<file path="src/rtl/atomic_alu_pkg.sv">
// Shared types and constants for the atomic ALU engine: opcodes, FSM states, flag bit positions.
package atomic_alu_pkg;

  localparam int OP_W = 3;

  typedef enum logic [OP_W-1:0] {
    OP_ADD  = 3'b000,
    OP_SUB  = 3'b001,
    OP_OR   = 3'b010,
    OP_AND  = 3'b011,
    OP_XOR  = 3'b100,
    OP_FADD = 3'b101,
    OP_SWAP = 3'b110,
    OP_CAS  = 3'b111
  } op_e;

  typedef enum logic [1:0] {
    ST_IDLE,
    ST_EXEC,
    ST_WB2,
    ST_RESP
  } state_e;

  // Bit positions inside the 4-bit {Z,N,C,V} flag word.
  localparam int FLAG_Z = 3;
  localparam int FLAG_N = 2;
  localparam int FLAG_C = 1;
  localparam int FLAG_V = 0;

  function automatic int cmd_width(input int aw);
    return OP_W + 3 * aw;
  endfunction

endpackage

</file>
<file path="src/rtl/atomic_alu_if.sv">
// Command/response handshake bundle between a command source (master) and the ALU core (slave).
interface atomic_alu_if
  import atomic_alu_pkg::*;
#(
  parameter int DATA_W = 8,
  parameter int AW     = 3
);
  logic                       cmd_valid;
  logic                       cmd_ready;
  logic [cmd_width(AW)-1:0]   cmd;
  logic                       res_valid;
  logic                       res_ready;
  logic [DATA_W-1:0]          res_data;
  logic                       res_ok;
  logic [3:0]                 res_flags;

  modport master (
    output cmd_valid, cmd, res_ready,
    input  cmd_ready, res_valid, res_data, res_ok, res_flags
  );

  modport slave (
    input  cmd_valid, cmd, res_ready,
    output cmd_ready, res_valid, res_data, res_ok, res_flags
  );
endinterface

</file>
<file path="src/rtl/atomic_alu_regfile.sv">
// NREGS x DATA_W register file: three combinational read ports, a debug read port, one synchronous write.
module atomic_alu_regfile #(
  parameter int DATA_W = 8,
  parameter int NREGS  = 8,
  localparam int AW    = $clog2(NREGS)
) (
  input  logic              clk,
  input  logic              rst_n,
  input  logic [AW-1:0]     ra_addr_i,
  input  logic [AW-1:0]     rb_addr_i,
  input  logic [AW-1:0]     rc_addr_i,
  input  logic [AW-1:0]     dbg_addr_i,
  output logic [DATA_W-1:0] ra_data_o,
  output logic [DATA_W-1:0] rb_data_o,
  output logic [DATA_W-1:0] rc_data_o,
  output logic [DATA_W-1:0] dbg_data_o,
  input  logic              we_i,
  input  logic [AW-1:0]     waddr_i,
  input  logic [DATA_W-1:0] wdata_i
);

  logic [DATA_W-1:0] regs_q [NREGS];

  // NOTE: every entry is reset (to its own index), so this array maps to flops, not a RAM macro.
  always_ff @(posedge clk or negedge rst_n) begin
    if (!rst_n) begin
      for (int i = 0; i < NREGS; i++) regs_q[i] <= DATA_W'(i);
    end else if (we_i) begin
      regs_q[waddr_i] <= wdata_i;
    end
  end

  assign ra_data_o  = regs_q[ra_addr_i];
  assign rb_data_o  = regs_q[rb_addr_i];
  assign rc_data_o  = regs_q[rc_addr_i];
  assign dbg_data_o = regs_q[dbg_addr_i];

endmodule

</file>
<file path="src/rtl/atomic_alu_core.sv">
// Atomic ALU engine: command FSM, ALU and result registers around atomic_alu_regfile.
// Define ATOMIC_ALU_FLAGS_EN to produce {Z,N,C,V} flags; otherwise res_flags is tied to zero.
module atomic_alu_core
  import atomic_alu_pkg::*;
#(
  parameter int DATA_W = 8,
  parameter int NREGS  = 8,
  localparam int AW    = $clog2(NREGS)
) (
  input  logic              clk,
  input  logic              rst_n,
  atomic_alu_if.slave       bus,
  output logic              busy,
  input  logic [AW-1:0]     dbg_addr,
  output logic [DATA_W-1:0] dbg_data
);

  typedef struct packed {
    op_e           op;
    logic [AW-1:0] a;
    logic [AW-1:0] b;
    logic [AW-1:0] c;
  } cmd_t;

  state_e            state_q;
  cmd_t              cmd_q;
  logic [DATA_W-1:0] old_a_q;
  logic [DATA_W-1:0] res_data_q;
  logic              res_ok_q;
  logic [3:0]        res_flags_q;
  logic              res_valid_q;
  logic              cmd_ready_q;

  logic [DATA_W-1:0] ra, rb, rc, sum, diff;
  logic [DATA_W-1:0] alu_res, wr_val, wdata;
  logic [AW-1:0]     waddr;
  logic              wr_to_a, wr_en_op, ok_d, we;
  logic [3:0]        flags_d;

  atomic_alu_regfile #(.DATA_W(DATA_W), .NREGS(NREGS)) u_regfile (
    .clk        (clk),
    .rst_n      (rst_n),
    .ra_addr_i  (cmd_q.a),
    .rb_addr_i  (cmd_q.b),
    .rc_addr_i  (cmd_q.c),
    .dbg_addr_i (dbg_addr),
    .ra_data_o  (ra),
    .rb_data_o  (rb),
    .rc_data_o  (rc),
    .dbg_data_o (dbg_data),
    .we_i       (we),
    .waddr_i    (waddr),
    .wdata_i    (wdata)
  );

  assign sum  = ra + rb;
  assign diff = ra - rb;

  // NOTE: every signal gets a default before the case so no path leaves it unassigned (no latches).
  always_comb begin
    alu_res  = ra;
    wr_val   = '0;
    wr_to_a  = 1'b0;
    wr_en_op = 1'b1;
    ok_d     = 1'b1;
    case (cmd_q.op)
      OP_ADD:  begin alu_res = sum;     wr_val = sum;     end
      OP_SUB:  begin alu_res = diff;    wr_val = diff;    end
      OP_OR:   begin alu_res = ra | rb; wr_val = ra | rb; end
      OP_AND:  begin alu_res = ra & rb; wr_val = ra & rb; end
      OP_XOR:  begin alu_res = ra ^ rb; wr_val = ra ^ rb; end
      OP_FADD: begin wr_val = sum; wr_to_a = 1'b1; end
      OP_SWAP: begin wr_val = rb;  wr_to_a = 1'b1; end
      OP_CAS:  begin
        wr_val   = rc;
        wr_to_a  = 1'b1;
        ok_d     = (ra == rb);
        wr_en_op = (ra == rb);
      end
      default: ;
    endcase
  end

  // The second SWAP write uses the old R[a] captured in EXEC, so a==b rewrites the same value.
  always_comb begin
    if (state_q == ST_WB2) begin
      we    = 1'b1;
      waddr = cmd_q.b;
      wdata = old_a_q;
    end else begin
      we    = (state_q == ST_EXEC) && wr_en_op;
      waddr = wr_to_a ? cmd_q.a : cmd_q.c;
      wdata = wr_val;
    end
  end

`ifdef ATOMIC_ALU_FLAGS_EN
  // Unsigned compares give carry (sum wrapped below ra) and borrow without widened adders.
  always_comb begin
    flags_d = '0;
    case (cmd_q.op)
      OP_ADD, OP_FADD: begin
        flags_d[FLAG_Z] = (sum == '0);
        flags_d[FLAG_N] = sum[DATA_W-1];
        flags_d[FLAG_C] = (sum < ra);
        flags_d[FLAG_V] = (ra[DATA_W-1] == rb[DATA_W-1]) && (sum[DATA_W-1] != ra[DATA_W-1]);
      end
      OP_SUB: begin
        flags_d[FLAG_Z] = (diff == '0);
        flags_d[FLAG_N] = diff[DATA_W-1];
        flags_d[FLAG_C] = (ra < rb);
        flags_d[FLAG_V] = (ra[DATA_W-1] != rb[DATA_W-1]) && (diff[DATA_W-1] != ra[DATA_W-1]);
      end
      default: begin
        flags_d[FLAG_Z] = (alu_res == '0);
        flags_d[FLAG_N] = alu_res[DATA_W-1];
      end
    endcase
  end
`else
  assign flags_d = 4'b0000;
`endif

  // NOTE: sequential state uses non-blocking assignments so every flop samples pre-edge values.
  always_ff @(posedge clk or negedge rst_n) begin
    if (!rst_n) begin
      state_q     <= ST_IDLE;
      cmd_q       <= '{op: OP_ADD, default: '0};
      old_a_q     <= '0;
      res_data_q  <= '0;
      res_ok_q    <= 1'b0;
      res_flags_q <= '0;
      res_valid_q <= 1'b0;
      cmd_ready_q <= 1'b1;
    end else begin
      case (state_q)
        ST_IDLE: if (bus.cmd_valid) begin
          cmd_q       <= cmd_t'(bus.cmd);
          cmd_ready_q <= 1'b0;
          state_q     <= ST_EXEC;
        end
        ST_EXEC: begin
          old_a_q     <= ra;
          res_data_q  <= alu_res;
          res_ok_q    <= ok_d;
          res_flags_q <= flags_d;
          if (cmd_q.op == OP_SWAP) begin
            state_q <= ST_WB2;
          end else begin
            res_valid_q <= 1'b1;
            state_q     <= ST_RESP;
          end
        end
        ST_WB2: begin
          res_valid_q <= 1'b1;
          state_q     <= ST_RESP;
        end
        ST_RESP: if (bus.res_ready) begin
          res_valid_q <= 1'b0;
          cmd_ready_q <= 1'b1;
          state_q     <= ST_IDLE;
        end
        default: state_q <= ST_IDLE;
      endcase
    end
  end

  assign bus.cmd_ready = cmd_ready_q;
  assign bus.res_valid = res_valid_q;
  assign bus.res_data  = res_data_q;
  assign bus.res_ok    = res_ok_q;
  assign bus.res_flags = res_flags_q;
  assign busy          = ~cmd_ready_q;

endmodule

</file>
<file path="src/flat_wrapper.sv">
// flat-port wrapper written by rule: the top's interface ports become plain ports
module atomic_alu_core_flat import atomic_alu_pkg::*;
#(
  parameter int DATA_W = 8,
  parameter int NREGS  = 8,
  localparam int AW    = $clog2(NREGS)
)
  (clk, rst_n, busy, dbg_addr, dbg_data, bus_cmd_valid, bus_cmd, bus_res_ready, bus_cmd_ready, bus_res_valid, bus_res_data, bus_res_ok, bus_res_flags);
  atomic_alu_if #(.DATA_W(DATA_W), .AW(3)) bus_i ();
  input  logic clk;
  input  logic rst_n;
  output logic busy;
  input  logic [AW-1:0] dbg_addr;
  output logic [DATA_W-1:0] dbg_data;
  input wire logic [$bits(bus_i.cmd_valid)-1:0] bus_cmd_valid;
  input wire logic [$bits(bus_i.cmd)-1:0] bus_cmd;
  input wire logic [$bits(bus_i.res_ready)-1:0] bus_res_ready;
  output wire logic [$bits(bus_i.cmd_ready)-1:0] bus_cmd_ready;
  output wire logic [$bits(bus_i.res_valid)-1:0] bus_res_valid;
  output wire logic [$bits(bus_i.res_data)-1:0] bus_res_data;
  output wire logic [$bits(bus_i.res_ok)-1:0] bus_res_ok;
  output wire logic [$bits(bus_i.res_flags)-1:0] bus_res_flags;
  assign bus_i.cmd_valid = bus_cmd_valid;
  assign bus_i.cmd = bus_cmd;
  assign bus_i.res_ready = bus_res_ready;
  assign bus_cmd_ready = bus_i.cmd_ready;
  assign bus_res_valid = bus_i.res_valid;
  assign bus_res_data = bus_i.res_data;
  assign bus_res_ok = bus_i.res_ok;
  assign bus_res_flags = bus_i.res_flags;
  atomic_alu_core #(.DATA_W(DATA_W), .NREGS(NREGS)) u_core (.clk(clk), .rst_n(rst_n), .bus(bus_i), .busy(busy), .dbg_addr(dbg_addr), .dbg_data(dbg_data));
endmodule
</file>
<file path="config.mk">
export PLATFORM = ihp-sg13g2
export DESIGN_NAME = atomic_alu_core_flat
export DESIGN_NICKNAME = d
export VERILOG_FILES = /design/src/rtl/atomic_alu_pkg.sv /design/src/rtl/atomic_alu_if.sv /design/src/rtl/atomic_alu_regfile.sv /design/src/rtl/atomic_alu_core.sv /design/src/flat_wrapper.sv
export SDC_FILE = /design/constraint.sdc
export NUM_CORES = 1
export LEC_CHECK = 0
export BUFFER_PORTS_ARGS = -buffer_cell sg13g2_buf_2
export CAP_MARGIN = 20
export CELL_PAD_IN_SITES_DETAIL_PLACEMENT = 1
export CELL_PAD_IN_SITES_GLOBAL_PLACEMENT = 1
export CORE_MARGIN = 20
export CORE_UTILIZATION = 55
export CTS_CLUSTER_SIZE = 7
export DETAILED_ROUTE_END_ITERATION = 16
export GPL_TIMING_DRIVEN = 0
export MAX_ROUTING_LAYER = Metal4
export PLACE_DENSITY_LB_ADDON = 0.1
export SYNTH_ARGS = -nofsm -noshare
export SYNTH_HDL_FRONTEND = slang
export SYNTH_SLANG_ARGS = --single-unit
export TNS_END_PERCENT = 1
</file>
<file path="constraint.sdc">
create_clock -name clk -period 3.7 [get_ports clk]
set_input_delay 0.74 -clock clk [delete_from_list [all_inputs] [get_ports clk]]
set_output_delay 0.74 -clock clk [all_outputs]
set_load 0.005 [all_outputs]
</file>
---- Word-level counts from Yosys, hierarchy flattened ----
Index checks and enable logic that the tools add are counted.
storage, ports and cells
  register bits after elaboration ......... 97
  output and inout bits ................... 24
  logic and storage cells ................. 94
cells by class
  equality and inequality tests ........... 14
  reduce and logical (&&, ||, !) cells .... 12
  order comparisons ....................... 6
  bitwise logic cells ..................... 9
  muxes and demuxes ....................... 33
  add/sub/neg operators ................... 2
operators by type and width
  operator                                                               number
  8-bit binary-select mux with 3-bit select                              4
  8-bit two-way mux                                                      10
  64-bit bitwise mux                                                     1
  8-bit case mux with 7 select lines                                     1
  8-bit case mux with 5 select lines                                     1
  8-bit demux with 3-bit select                                          1
  4-bit greater-or-equal comparator (second input constant)              5
  3-bit inverter with 4-bit output                                       5
  3-bit == test (second input constant)                                  4
  8-bit adder                                                            1
  8-bit bitwise AND                                                      1
  8-bit == test                                                          1
  1-bit two-way mux                                                      8
  8-bit bitwise OR                                                       1
  2-bit case mux with 4 select lines                                     1
  8-bit subtractor                                                       1
  8-bit XOR                                                              1
  3-bit by 2-bit == test with 1-bit output (second input constant)       2
  3-bit two-way mux                                                      2
  2-bit != test (second input constant)                                  3
  3-bit AND reduction                                                    2
  2-bit == test (second input constant)                                  2
  4-bit by 1-bit < comparator with 1-bit output (second input constant)  1
  2-bit two-way mux                                                      2
  other kinds (13)                                                       15

---- Depth between registers and ports, before layout ----
Gate-level depths: netlist of the first run.
  depth in word-level cells ............... 11
  depth in mapped cells ................... 16

---- Hierarchy ----
A second synthesis of the first run with hierarchy kept.
unflattened totals
  cells, all modules ...................... 725
  area total of the unflattened synthesis .. 13631.3 µm²
by module, submodules not included
  module              cells an instance  instances  area each (µm²)  seq. area each (µm²)
  atomic_alu_regfile  301                1          7994.2           3135.3
  atomic_alu_core     424                1          5637.1           1616.6

---- Worst setup path before layout of the first run ----
No wires, ideal clock.
  path type ............................... input port to output port
  start point ............................. input dbg_addr[2]
  end point ............................... output dbg_data[3]
  slack ................................... 1.224 ns
  path buffers ............................ 2
  cell stages on the path ................. 4
  data arrival time ....................... 1.736 ns
  cell sequence ........................... buf_1 > buf_1 > mux4_1 > mux2_1
between the ends
  cells in the longest elaborated chain, start to end .. 4
ends and longest elaborated chain
  item                                                    line                      source
  start: declaration                                      flat_wrapper.sv:13        input logic [AW-1:0] dbg_addr;
  3-bit inverter with 4-bit output (implied by the code)  atomic_alu_regfile.sv:36  assign dbg_data_o = regs_q[dbg_addr_i];
  8-bit binary-select mux with 3-bit select               atomic_alu_regfile.sv:36
  8-bit two-way mux (implied by the code) (2 in a row)    atomic_alu_regfile.sv:36
  end: declaration                                        flat_wrapper.sv:14        output logic [DATA_W-1:0] dbg_data;
Every way passes these cells. The select of a mux whose other input is x is not followed.

---- Final worst setup path of the first run ----
  start point ............................. register u_core.cmd_q[3] (netlist bit)
  end point ............................... register u_core.u_regfile.regs_q[31] (netlist bit)
between the ends
  cells in the longest elaborated chain, start to end .. 8
  elaborated cells between the ends (all ways) .. 23
  classes of those cells .................. 2 x add/sub; 2 x order compare; 1 x eq/ne; 11 x mux; 5 x bitwise; 2 x reduce/logical
ends and longest elaborated chain
  item                                                                     line                                             source
  start: declaration                                                       atomic_alu_core.sv:26                            cmd_t cmd_q;
  start signal: assignment                                                 atomic_alu_core.sv:138                           cmd_q <= cmd_t'(bus.cmd);
  3-bit inverter with 4-bit output (implied by the code)                   atomic_alu_regfile.sv:34                         assign rb_data_o = regs_q[rb_addr_i];
  8-bit binary-select mux with 3-bit select                                atomic_alu_regfile.sv:34
  8-bit two-way mux (implied by the code) (2 in a row)                     atomic_alu_regfile.sv:34
  8-bit subtractor (tied with other cells)                                 atomic_alu_core.sv:57                            assign diff = ra - rb;
  8-bit case mux with 7 select lines or 1-bit two-way mux (tied branches)  atomic_alu_core.sv:66                            case (cmd_q.op)
  8-bit two-way mux or 1-bit logical AND (tied branches)                   atomic_alu_core.sv:86, atomic_alu_core.sv:91
  64-bit bitwise mux or 1-bit two-way mux (tied branches)                  atomic_alu_regfile.sv:29, atomic_alu_core.sv:86
  end signal: indexed assignment                                           atomic_alu_regfile.sv:29                         regs_q[waddr_i] <= wdata_i;
  end: declaration                                                         atomic_alu_regfile.sv:22                         logic [DATA_W-1:0] regs_q [NREGS];
Several ways; a longest one is shown, not always the timed one. The select of a mux whose other input is x is not followed.
A chain may end at the register's enable or synchronous reset.

==> results of run 1 <==
==> Yosys cell counts, types with 2 or more instances <==
library cell  number
mux2_1            63
buf_1             50
nand2b_1          48
or3_1              4
a221oi_1          22
buf_4              5
xnor2_1            5
nand3_1           23
nand4_1           13
and2_1            18
or4_1              4
a22oi_1           15
dfrbpq_1          97
buf_8              9
nor2_1            40
inv_1             34
nor4_2             3
o21ai_1          108
and4_1             2
nor3_1            19
nand2_1          113
a21oi_1           47
mux4_1            62
buf_2             30
or2_1             10
nor4_1             6
nor2b_1            9
and3_1             8
a21o_1            12
xor2_1             2
nand3b_1           2
buf_16             3
==> state kept, by name, summed over array words and instances, names as in the netlist <==
name	count
u_core.bus.res_ok	1
u_core.cmd_q	12
u_core.state_q	2
u_core.bus.res_data	8
u_core.u_regfile.regs_q	64
u_core.bus.res_valid	1
u_core.old_a_q	8
u_core.bus.cmd_ready	1
==> layer usage <==
metal | GRT usage, % | up-vias | wire length, um
Metal1 | - | 3631 | -
Metal2 | 35.9 | 4101 | 21200
Metal3 | 20.5 | 512 | 18200
Metal4 | 1.77 | 0 | 4390
Metal5 | - | - | 0
==> final cells by class <==
type	count	area, um2	share of cell area [%]
clock buffer	17	749	4.62
inverter	35	192	1.19
tie	4	29.0	0.179
multi-input combinational	663	8510	52.5
timing repair buffer	105	849	5.23
sequential	97	4750	29.3
clock inverter	15	81.6	0.503
buffer	97	1060	6.51
==> logic make-up (layout without fill, tap and decap cells) <==
group	after synthesis	count (layout)	share of synthesized area [%]
AO/OA/AOI/OAI	205	205	14.2
XOR/XNOR	7	7	0.700
buffers and inverters	132	269	8.60
flip-flops	97	97	32.7
multiplexers	125	125	24.1
other	1	4	0.0500
AND/OR/NAND/NOR	326	326	19.6
==> timing repair <==
action | 4_1_cts | 5_1_grt
resized for setup | 0 | 3
endpoints found under the hold margin | 0 | 0
endpoints found under the setup margin | 0 | 51
hold buffers | 0 | 0
setup buffers | 0 | 2
==> tightest hold or removal path, stage by stage (launching register included) <==
cell and delay (ns):
dfrbpq_1 0.18, nand2_1 0.04, o21ai_1 0.04
==> per-stage QoR <==
step           worst slack [ns]  hold WS (ns)  area, um2  utilization (%)
2_1_floorplan              1.22         0.261      14500                -
3_3_place_gp              0.818         0.276      14900             57.7
3_5_place_dp             0.0963         0.280      15400             59.6
4_1_cts                  0.0234         0.290      16200             62.8
5_1_grt                  0.0233         0.303      16200             63.0
6_report                  0.112         0.284      16200             63.0
==> worst paths after layout <==
kind                                                    end              startpoint  cells past startpoint
min in group asynchronous       u_core.u_regfile.regs_q[52]                   rst_n                      3
worst max register to register  u_core.u_regfile.regs_q[31]         u_core.cmd_q[3]                     17
worst min register to register       u_core.bus.res_data[3]  u_core.bus.res_data[3]                      2
worst min-delay path                 u_core.bus.res_data[3]  u_core.bus.res_data[3]                      2
worst max-delay path            u_core.u_regfile.regs_q[31]         u_core.cmd_q[3]                     17
max in group asynchronous       u_core.u_regfile.regs_q[37]                   rst_n                      5
==> reports/summary.txt, run 1 <==
Critical Path, Cell by Cell -> buf_8, buf_2, buf_8, buf_1, mux4_1, nand2_1, and2_1, buf_2, buf_1, xnor2_1, nor4_1, buf_2, buf_1, a21oi_1, buf_2, buf_1, mux2_1
Cells after synthesis -> 893
Share of cells above drive strength 1 -> 10.9%
TritonCTS clock tree -> built
DRT Pass-1 Iters -> 5
Min-delay worst type -> reg -> reg
# fillers -> 1645
Core Area -> 0.0258 mm2
Mean area per synthesized cell -> 16.3 um2
Antenna Nets Post-Route -> 0
Min Tclk post-route -> 3.59 ns
I/O pin count -> 43
Crit path kind -> reg -> reg
Buffers on Ports -> 36
Status -> complete, but fails checks
Yosys top cell area share -> 32.7%
Cell family with most CP delay -> buffers and inverters
Worst setup SP type -> flip-flop
Synthesis-stage register bit count -> 97
Commonest cells after routing, fill and taps aside -> buf_1, nand2_1, o21ai_1, dfrbpq_1, buf_2
Initial antenna violation count -> 0
Synth Flop Type -> dfrbpq_1
Worst-Skew Late Latency -> 0.30 ns
CP max stage cell -> a21oi_1
Flop2flop setup slack -> 0.11 ns
Final period util -> 97.0%
Critical path arrival -> 3.77 ns
Synth warn -> 1
Synth-to-Final Area Change -> 11.7%
Row cnt -> 42
Bufs and invs on worst path -> 10
Max frequency -> 279 MHz
Post-Route WL -> 43800 um
Post-synthesis sequential area ratio -> 32.7%
Routed via count -> 8244
Number of max-cap violations -> 0
GPL Wtd Cong -> 0.681
CP Max Fanout -> 8
DR WL/cell -> 42.4 um
CTS sink count -> 97
Die ar. -> 0.0410 mm2
Failing checks -> max-fanout violations
Cell taking the most area after synthesis -> dfrbpq_1
Most common cell after layout, fill and taps aside -> buf_1
CTS H-tree lvls -> 4
Synth area leaders -> dfrbpq_1, mux4_1, mux2_1
CTS Buf Count -> 17
Largest net degree at the start of global routing -> 17
Drt drc -> 0
Max-fanout violation count -> 1
Slew headroom -> 74.5%
Req. time, crit path -> 3.88 ns
RSZ-0062 raised after global routing -> no
Placed Cells -> 999
Mapped Area -> 0.0145 mm2
Global route overflow -> 0
Netlist cell types -> 39
Critical path endpoint category -> flip-flop
Clk pin slew, worst setup/hold paths -> 0.03 ns
Chip width -> 202 um
Overall routing resource usage -> 19.5%
Tap Cells -> 0
Setup TNS -> 0 ns
Root buffer selected by CTS -> buf_8
Final std cells w/o fill -> 1033
Max incr delay on CP -> 0.33 ns
Final Skew -> 0.00794 ns
First-pass GRT wire length -> 64700 um
Initial core utilization -> 56.4%
Final hold vios -> 0
Slew @ Worst Pin -> 0.640 ns
Die Height -> 202 um
Vias in the first global route -> 8132
CTS max path bufs -> 2
Setup Viol. Count Final -> 0
Slew Limit Fails -> 0
DP Wirelength -> 33200 um
N_diodes -> 0
Nets@finish -> 1039
Iteration-0 DRC Markers -> 830
Vias per cell -> 7.98
Power of run 1 is left out: the tool's default activity adds up to more than one toggle a clock period on the data nets, which glitch-free logic cannot reach.
==> inputs of run 2 (changes only) <==
Settings changed: CORE_MARGIN 20 to unset.
==> run 2 against run 1 <==
  * The run still ends with max-fanout violations unresolved
  * Core utilization grew 0.13 points
  * Via count is 2.5% lower
  * Clock skew fell by 0.0010 ns
  * Wire length shrank 1.3%
  * Non-clock buffer count is 1 lower
  * Maximum frequency rose by 4.1%
  * Register-to-register slack improved by 0.14 ns
  * Cell count hardly changed
  * Worst hold slack lost 0.0023 ns
  * Critical endpoint is now u_core.u_regfile.regs_q[61]
  * Largest cell class unchanged
==> reports/summary.txt, run 2 (same netlist as run 1, synthesis figures left out) <==
Status -> complete, but fails checks (unchanged)
Failing checks -> max-fanout violations (unchanged)
Nets@finish -> 1038 (was 1039)
Worst setup SP type -> flip-flop (unchanged)
Iteration-0 DRC Markers -> 633 (was 830)
Die ar. -> 0.0390 mm2 (was 0.0410 mm2)
CTS sink count -> 97 (unchanged)
Initial core utilization -> 56.5% (was 56.4%)
Max-fanout violation count -> 1 (unchanged)
Slew headroom -> 74.5% (unchanged)
Clk pin slew, worst setup/hold paths -> 0.03 ns (about the same)
Global route overflow -> 0 (unchanged)
Buffers on Ports -> 36 (unchanged)
Antenna Nets Post-Route -> 0 (unchanged)
DP Wirelength -> 32500 um (was 33200 um)
Slew @ Worst Pin -> 0.640 ns (about the same)
Slew Limit Fails -> 0 (unchanged)
Routed via count -> 8042 (was 8244)
Row cnt -> 42 (unchanged)
I/O pin count -> 43 (unchanged)
Req. time, crit path -> 3.85 ns (was 3.88 ns)
RSZ-0062 raised after global routing -> no (unchanged)
Dpl cell area -> 0.0154 mm2 (about the same)
Critical path arrival -> 3.60 ns (was 3.77 ns)
N_diodes -> 0 (unchanged)
Vias per cell -> 7.79 (was 7.98)
Final period util -> 93.2% (was 97.0%)
Die Height -> 197 um (was 202 um)
Synth-to-Final Area Change -> 11.6% (was 11.7%)
Flop2flop setup slack -> 0.25 ns (was 0.11 ns)
Final Cell Area -> 0.0162 mm2 (about the same)
CTS Buf Count -> 17 (unchanged)
DRT Pass-1 Iters -> 5 (unchanged)
Number of max-cap violations -> 0 (unchanged)
Initial antenna violation count -> 0 (unchanged)
Final hold vios -> 0 (unchanged)
TritonCTS clock tree -> built (unchanged)
Min Tclk post-route -> 3.45 ns (was 3.59 ns)
Commonest cells after routing, fill and taps aside -> buf_1, nand2_1, o21ai_1, dfrbpq_1, buf_2 (unchanged)
Worst Hold Launch -> u_core.bus.res_data[3] (unchanged)
CP Max Fanout -> 8 (unchanged)
Overall routing resource usage -> 20.3% (was 19.5%)
GPL Wtd Cong -> 0.618 (was 0.681)
Largest net degree at the start of global routing -> 17 (unchanged)
Worst Reg-to-Reg Cells -> 19 (was 17)
First-pass GRT wire length -> 63300 um (was 64700 um)
Drt drc -> 0 (unchanged)
Reg2reg start -> u_core.cmd_q[8] (was u_core.cmd_q[3])
Crit path kind -> reg -> reg (unchanged)
CP startpoint -> u_core.cmd_q[8] (was u_core.cmd_q[3])
WHS Endpoint -> u_core.bus.res_data[3] (unchanged)
Top reg by flops -> u_core.u_regfile.regs_q (unchanged)
Number of flip-flops in the largest register -> 64 (unchanged)
Most common cell after layout, fill and taps aside -> buf_1 (unchanged)
CTS H-tree lvls -> 4 (unchanged)
Vias in the first global route -> 7880 (was 8132)
Hold Crit Depth -> 2 (unchanged)
Post-Route WL -> 43200 um (was 43800 um)
RR Endpoint -> u_core.u_regfile.regs_q[61] (was u_core.u_regfile.regs_q[31])
Worst-Skew Late Latency -> 0.30 ns (about the same)
Max frequency -> 290 MHz (was 279 MHz)
Setup TNS -> 0 ns (unchanged)
Chip width -> 197 um (was 202 um)
DR WL/cell -> 41.8 um (was 42.4 um)
Core Area -> 0.0257 mm2 (was 0.0258 mm2)
Top flop regs -> u_core.u_regfile.regs_q: 64 flops, u_core.cmd_q: 12 flops (unchanged)
Final Skew -> 0.00695 ns (was 0.00794 ns)
Setup Viol. Count Final -> 0 (unchanged)
CTS max path bufs -> 2 (unchanged)
Root buffer selected by CTS -> buf_8 (unchanged)
Share of cells above drive strength 1 -> 10.9% (about the same)
Tap Cells -> 0 (unchanged)
Critical path endpoint category -> flip-flop (unchanged)
CTS Hold Bufs -> 0 (unchanged)
Min-delay worst type -> reg -> reg (unchanged)
## run 2: final cells by class
| class | instances | area [um2] |
|---|---|---|
| clock buffer | 17 | 749 |
| sequential | 97 | 4750 |
| fill | 1662 | 9470 |
| timing repair buffer | 104 | 824 |
| inverter | 35 | 192 |
| buffer | 97 | 1060 |
| clock inverter | 15 | 81.6 |
| tie | 4 | 29.0 |
| multi-input combinational | 663 | 8530 |
## run 2: per-layer routing
layer / global-route usage [%] / wire (um) / vias up
Metal2: 35.7 / 20800 / 4002
Metal3: 22.9 / 19400 / 421
Metal5: - / 0 / -
Metal4: 1.47 / 2960 / 0
Metal1: - / - / 3619
## run 2: per-stage QoR
step	std cells	setup slack (ns)	hold slack, ns	utilization, %
floorplan	896	1.22	0.261	-
global placement	932	0.823	0.273	57.9
detailed placement	1000	0.0624	0.276	59.8
CTS	1032	0.134	0.285	63.1
global route	1032	0.134	0.304	63.1
finish	1032	0.252	0.281	63.1
## run 2: worst max-delay path by stage
stage and end:
4_1_cts u_core.u_regfile.regs_q[31], 3_5_place_dp u_core.u_regfile.regs_q[26], 5_1_grt u_core.u_regfile.regs_q[61], 3_3_place_gp dbg_data[4]
2_1_floorplan dbg_data[3], 6_report u_core.u_regfile.regs_q[61]
## run 2: repair_timing
item / 4_1_cts / 5_1_grt
setup buffers: 0 / 0
setup endpoints to repair: 7 / 9
endpoints found under the hold margin: 0 / 0
gates resized for setup: 2 / 2
pin swaps: 0 / 0
## run 2: critical path: stages (launching register included)
cell and delay [ns]:
dfrbpq_1 0.22, buf_16 0.10, buf_16 0.07, buf_2 0.22
buf_8 0.14, buf_2 0.19, mux4_1 0.29, mux2_1 0.20
nand2b_1 0.11, and2_1 0.16, nand3_1 0.13, nor4_1 0.21
buf_2 0.15, buf_1 0.19, a21o_1 0.16, buf_2 0.12
buf_2 0.14, buf_1 0.28, nand2b_1 0.15, o21ai_1 0.06
Power of run 2 is left out for the same reason.
==> inputs of run 3 (changes only) <==
Settings changed: CORE_UTILIZATION 55 to 56, CTS_BUF_LIST set to sg13g2_buf_4 sg13g2_buf_8.
==> run 3 against run 2 <==
  * The run still ends with max-fanout violations unresolved
  * Via count is 0.24% higher
  * Maximum frequency fell by 2.2%
  * Global-route usage down 0.099 points
  * Cell count hardly changed
  * Sequential cell count is the same
  * Wire length fell by 2.5%
  * Die area fell by 1.5%
  * Largest cell class unchanged
==> reports/summary.txt, run 3 (same netlist as run 1, synthesis figures left out) <==
Req. time, crit path -> 3.79 ns (was 3.85 ns)
Slew Limit Fails -> 0 (unchanged)
Most common cell after layout, fill and taps aside -> buf_1 (unchanged)
Die Height -> 196 um (was 197 um)
CP max stage cell -> nor4_2 (was mux4_1)
Setup TNS -> 0 ns (unchanged)
Routed via count -> 8061 (was 8042)
I/O pin count -> 43 (unchanged)
Synth-to-Final Area Change -> 9.35% (was 11.6%)
RSZ-0062 raised after global routing -> no (unchanged)
Die ar. -> 0.0384 mm2 (was 0.0390 mm2)
Cell repeated most along the worst path -> buf_1 (was buf_2)
Overall routing resource usage -> 20.2% (was 20.3%)
Antenna Nets Post-Route -> 0 (unchanged)
Commonest cells after routing, fill and taps aside -> buf_1, nand2_1, o21ai_1, dfrbpq_1, buf_2 (unchanged)
Worst Reg-to-Reg Cells -> 17 (was 19)
Initial core utilization -> 57.1% (was 56.5%)
DR WL Metal4 -> 4510 um (was 2960 um)
Clk pin slew, worst setup/hold paths -> 0.04 ns (was 0.03 ns)
Setup Viol. Count Final -> 0 (unchanged)
Vias in the first global route -> 7923 (was 7880)
RR Endpoint -> u_core.u_regfile.regs_q[4] (was u_core.u_regfile.regs_q[61])
Max frequency -> 284 MHz (was 290 MHz)
Reg2reg start -> u_core.cmd_q[7] (was u_core.cmd_q[8])
Number of flip-flops in the largest register -> 64 (unchanged)
CTS sink count -> 97 (unchanged)
DR WL/cell -> 40.7 um (was 41.8 um)
Top flop regs -> u_core.u_regfile.regs_q: 64 flops, u_core.cmd_q: 12 flops (unchanged)
Max incr delay on CP -> 0.50 ns (was 0.29 ns)
Initial antenna violation count -> 0 (unchanged)
Number of max-cap violations -> 0 (unchanged)
Final Skew -> 0.00859 ns (was 0.00695 ns)
TritonCTS clock tree -> built (unchanged)
Core Area -> 0.0255 mm2 (was 0.0257 mm2)
N_diodes -> 0 (unchanged)
Status -> complete, but fails checks (unchanged)
CTS H-tree lvls -> 4 (unchanged)
Chip width -> 196 um (was 197 um)
Max-fanout violation count -> 1 (unchanged)
DRT Pass-1 Iters -> 5 (unchanged)
Worst setup SP type -> flip-flop (unchanged)
Flop2flop setup slack -> 0.17 ns (was 0.25 ns)
Critical path arrival -> 3.61 ns (was 3.60 ns)
Top reg by flops -> u_core.u_regfile.regs_q (unchanged)
Bufs and invs on worst path -> 9 (was 10)
CP Max Fanout -> 8 (unchanged)
Post-Route WL -> 42100 um (was 43200 um)
WHS Endpoint -> u_core.bus.res_data[0] (was u_core.bus.res_data[3])
Final period util -> 95.3% (was 93.2%)
DP Wirelength -> 33200 um (was 32500 um)
Worst Hold Launch -> u_core.bus.res_data[0] (was u_core.bus.res_data[3])
Crit path kind -> reg -> reg (unchanged)
GPL Wtd Cong -> 0.643 (was 0.618)
Tap Cells -> 0 (unchanged)
Iteration-0 DRC Markers -> 648 (was 633)
CTS Buf Count -> 17 (unchanged)
Metal3 WL post-DR -> 16900 um (was 19400 um)
Cell family with most CP delay -> buffers and inverters (unchanged)
Row cnt -> 42 (unchanged)
Nets@finish -> 1039 (was 1038)
Share of cells above drive strength 1 -> 10.9% (about the same)
Worst-Skew Late Latency -> 0.25 ns (was 0.30 ns)
Critical Path, Cell by Cell -> buf_8, buf_16, buf_1, buf_4, buf_1, mux4_1, mux2_1, buf_2, buf_1, a221oi_1, a221oi_1, buf_4, buf_1, and3_1, nor3_1, nor4_2, o21ai_1 (was buf_16, buf_16, buf_2, buf_8, buf_2, mux4_1, mux2_1, nand2b_1, and2_1, nand3_1, nor4_1, buf_2, buf_1, a21o_1, buf_2, buf_2, buf_1, nand2b_1, o21ai_1)
Failing checks -> max-fanout violations (unchanged)
Slew headroom -> 72.0% (was 74.5%)
Largest net degree at the start of global routing -> 17 (unchanged)
Vias per cell -> 7.80 (was 7.79)
CTS max path bufs -> 2 (unchanged)
Final hold vios -> 0 (unchanged)
Min-delay worst type -> reg -> reg (unchanged)
Global route overflow -> 0 (unchanged)
Hold Crit Depth -> 2 (unchanged)
Metal2 Wirelength -> 20700 um (was 20800 um)
First-pass GRT wire length -> 62600 um (was 63300 um)
Slew @ Worst Pin -> 0.703 ns (was 0.640 ns)
Buffers on Ports -> 36 (unchanged)
Root buffer selected by CTS -> buf_8 (unchanged)
Drt drc -> 0 (unchanged)
Min Tclk post-route -> 3.53 ns (was 3.45 ns)
Critical path endpoint category -> flip-flop (unchanged)
run 3: changes by cell type in the layout (fill, tap and decap cells not counted):
cell | before | now
buf_16 | 19 | 3
a21oi_2 | 2 | 1
buf_8 | 10 | 27
a21oi_1 | 45 | 46
run 3: stage by stage:
stage | setup WS (ns) | hold WS [ns] | cell area, um2 | util (%) | cells
finish | 0.175 | 0.281 | 15900 | 62.4 | 1033
global route | 0.0215 | 0.306 | 15900 | 62.4 | 1033
CTS | 0.0358 | 0.287 | 15800 | 62.3 | 1032
detailed placement | 0.0286 | 0.277 | 15400 | 60.4 | 1000
global placement | 0.827 | 0.272 | 14900 | 58.4 | 932
floorplan | 1.22 | 0.261 | 14500 | - | 896
run 3: final cells by class:
type	count	area [um2]
Sequential cell	97	4750
Inverter	35	192
Clock inverter	15	81.6
Multi-Input combinational cell	663	8520
Clock buffer	17	401
Buffer	97	1060
Timing Repair Buffer	105	847
Tie cell	4	29.0
Fill cell	1707	9570
run 3: routing by layer:
metal / part of all wire, % / track usage (%) / up-vias
Metal4: 11 / 2.37 / 0
Metal5: 0 / - / -
Metal2: 49 / 37.7 / 3885
Metal3: 40 / 20.4 / 538
Metal1: - / - / 3638
run 3: how the worst max path moves through the flow:
stage                          from                          end  slack [ns]  cells after the start
floorplan               dbg_addr[2]                  dbg_data[3]        1.22                      4
global placement        dbg_addr[2]                  dbg_data[3]        0.83                      5
detailed placement  u_core.cmd_q[8]   u_core.u_regfile.regs_q[5]        0.03                     17
CTS                 u_core.cmd_q[8]   u_core.u_regfile.regs_q[5]        0.04                     17
global route        u_core.cmd_q[3]  u_core.u_regfile.regs_q[57]        0.02                     18
finish              u_core.cmd_q[7]   u_core.u_regfile.regs_q[4]        0.17                     17
run 3: tightest hold or removal path: cells and delay by family (launching register included):
family,cells,cell delay [ns]
simple gates,1,0.04
flops,1,0.18
compound gates,1,0.04
run 3: what timing repair did:
item / 4_1_cts / 5_1_grt
setup buffers: 0 / 1
hold buffers: 0 / 0
gates resized for setup: 0 / 3
setup endpoints to repair: 0 / 55
Power of run 3 is left out for the same reason.
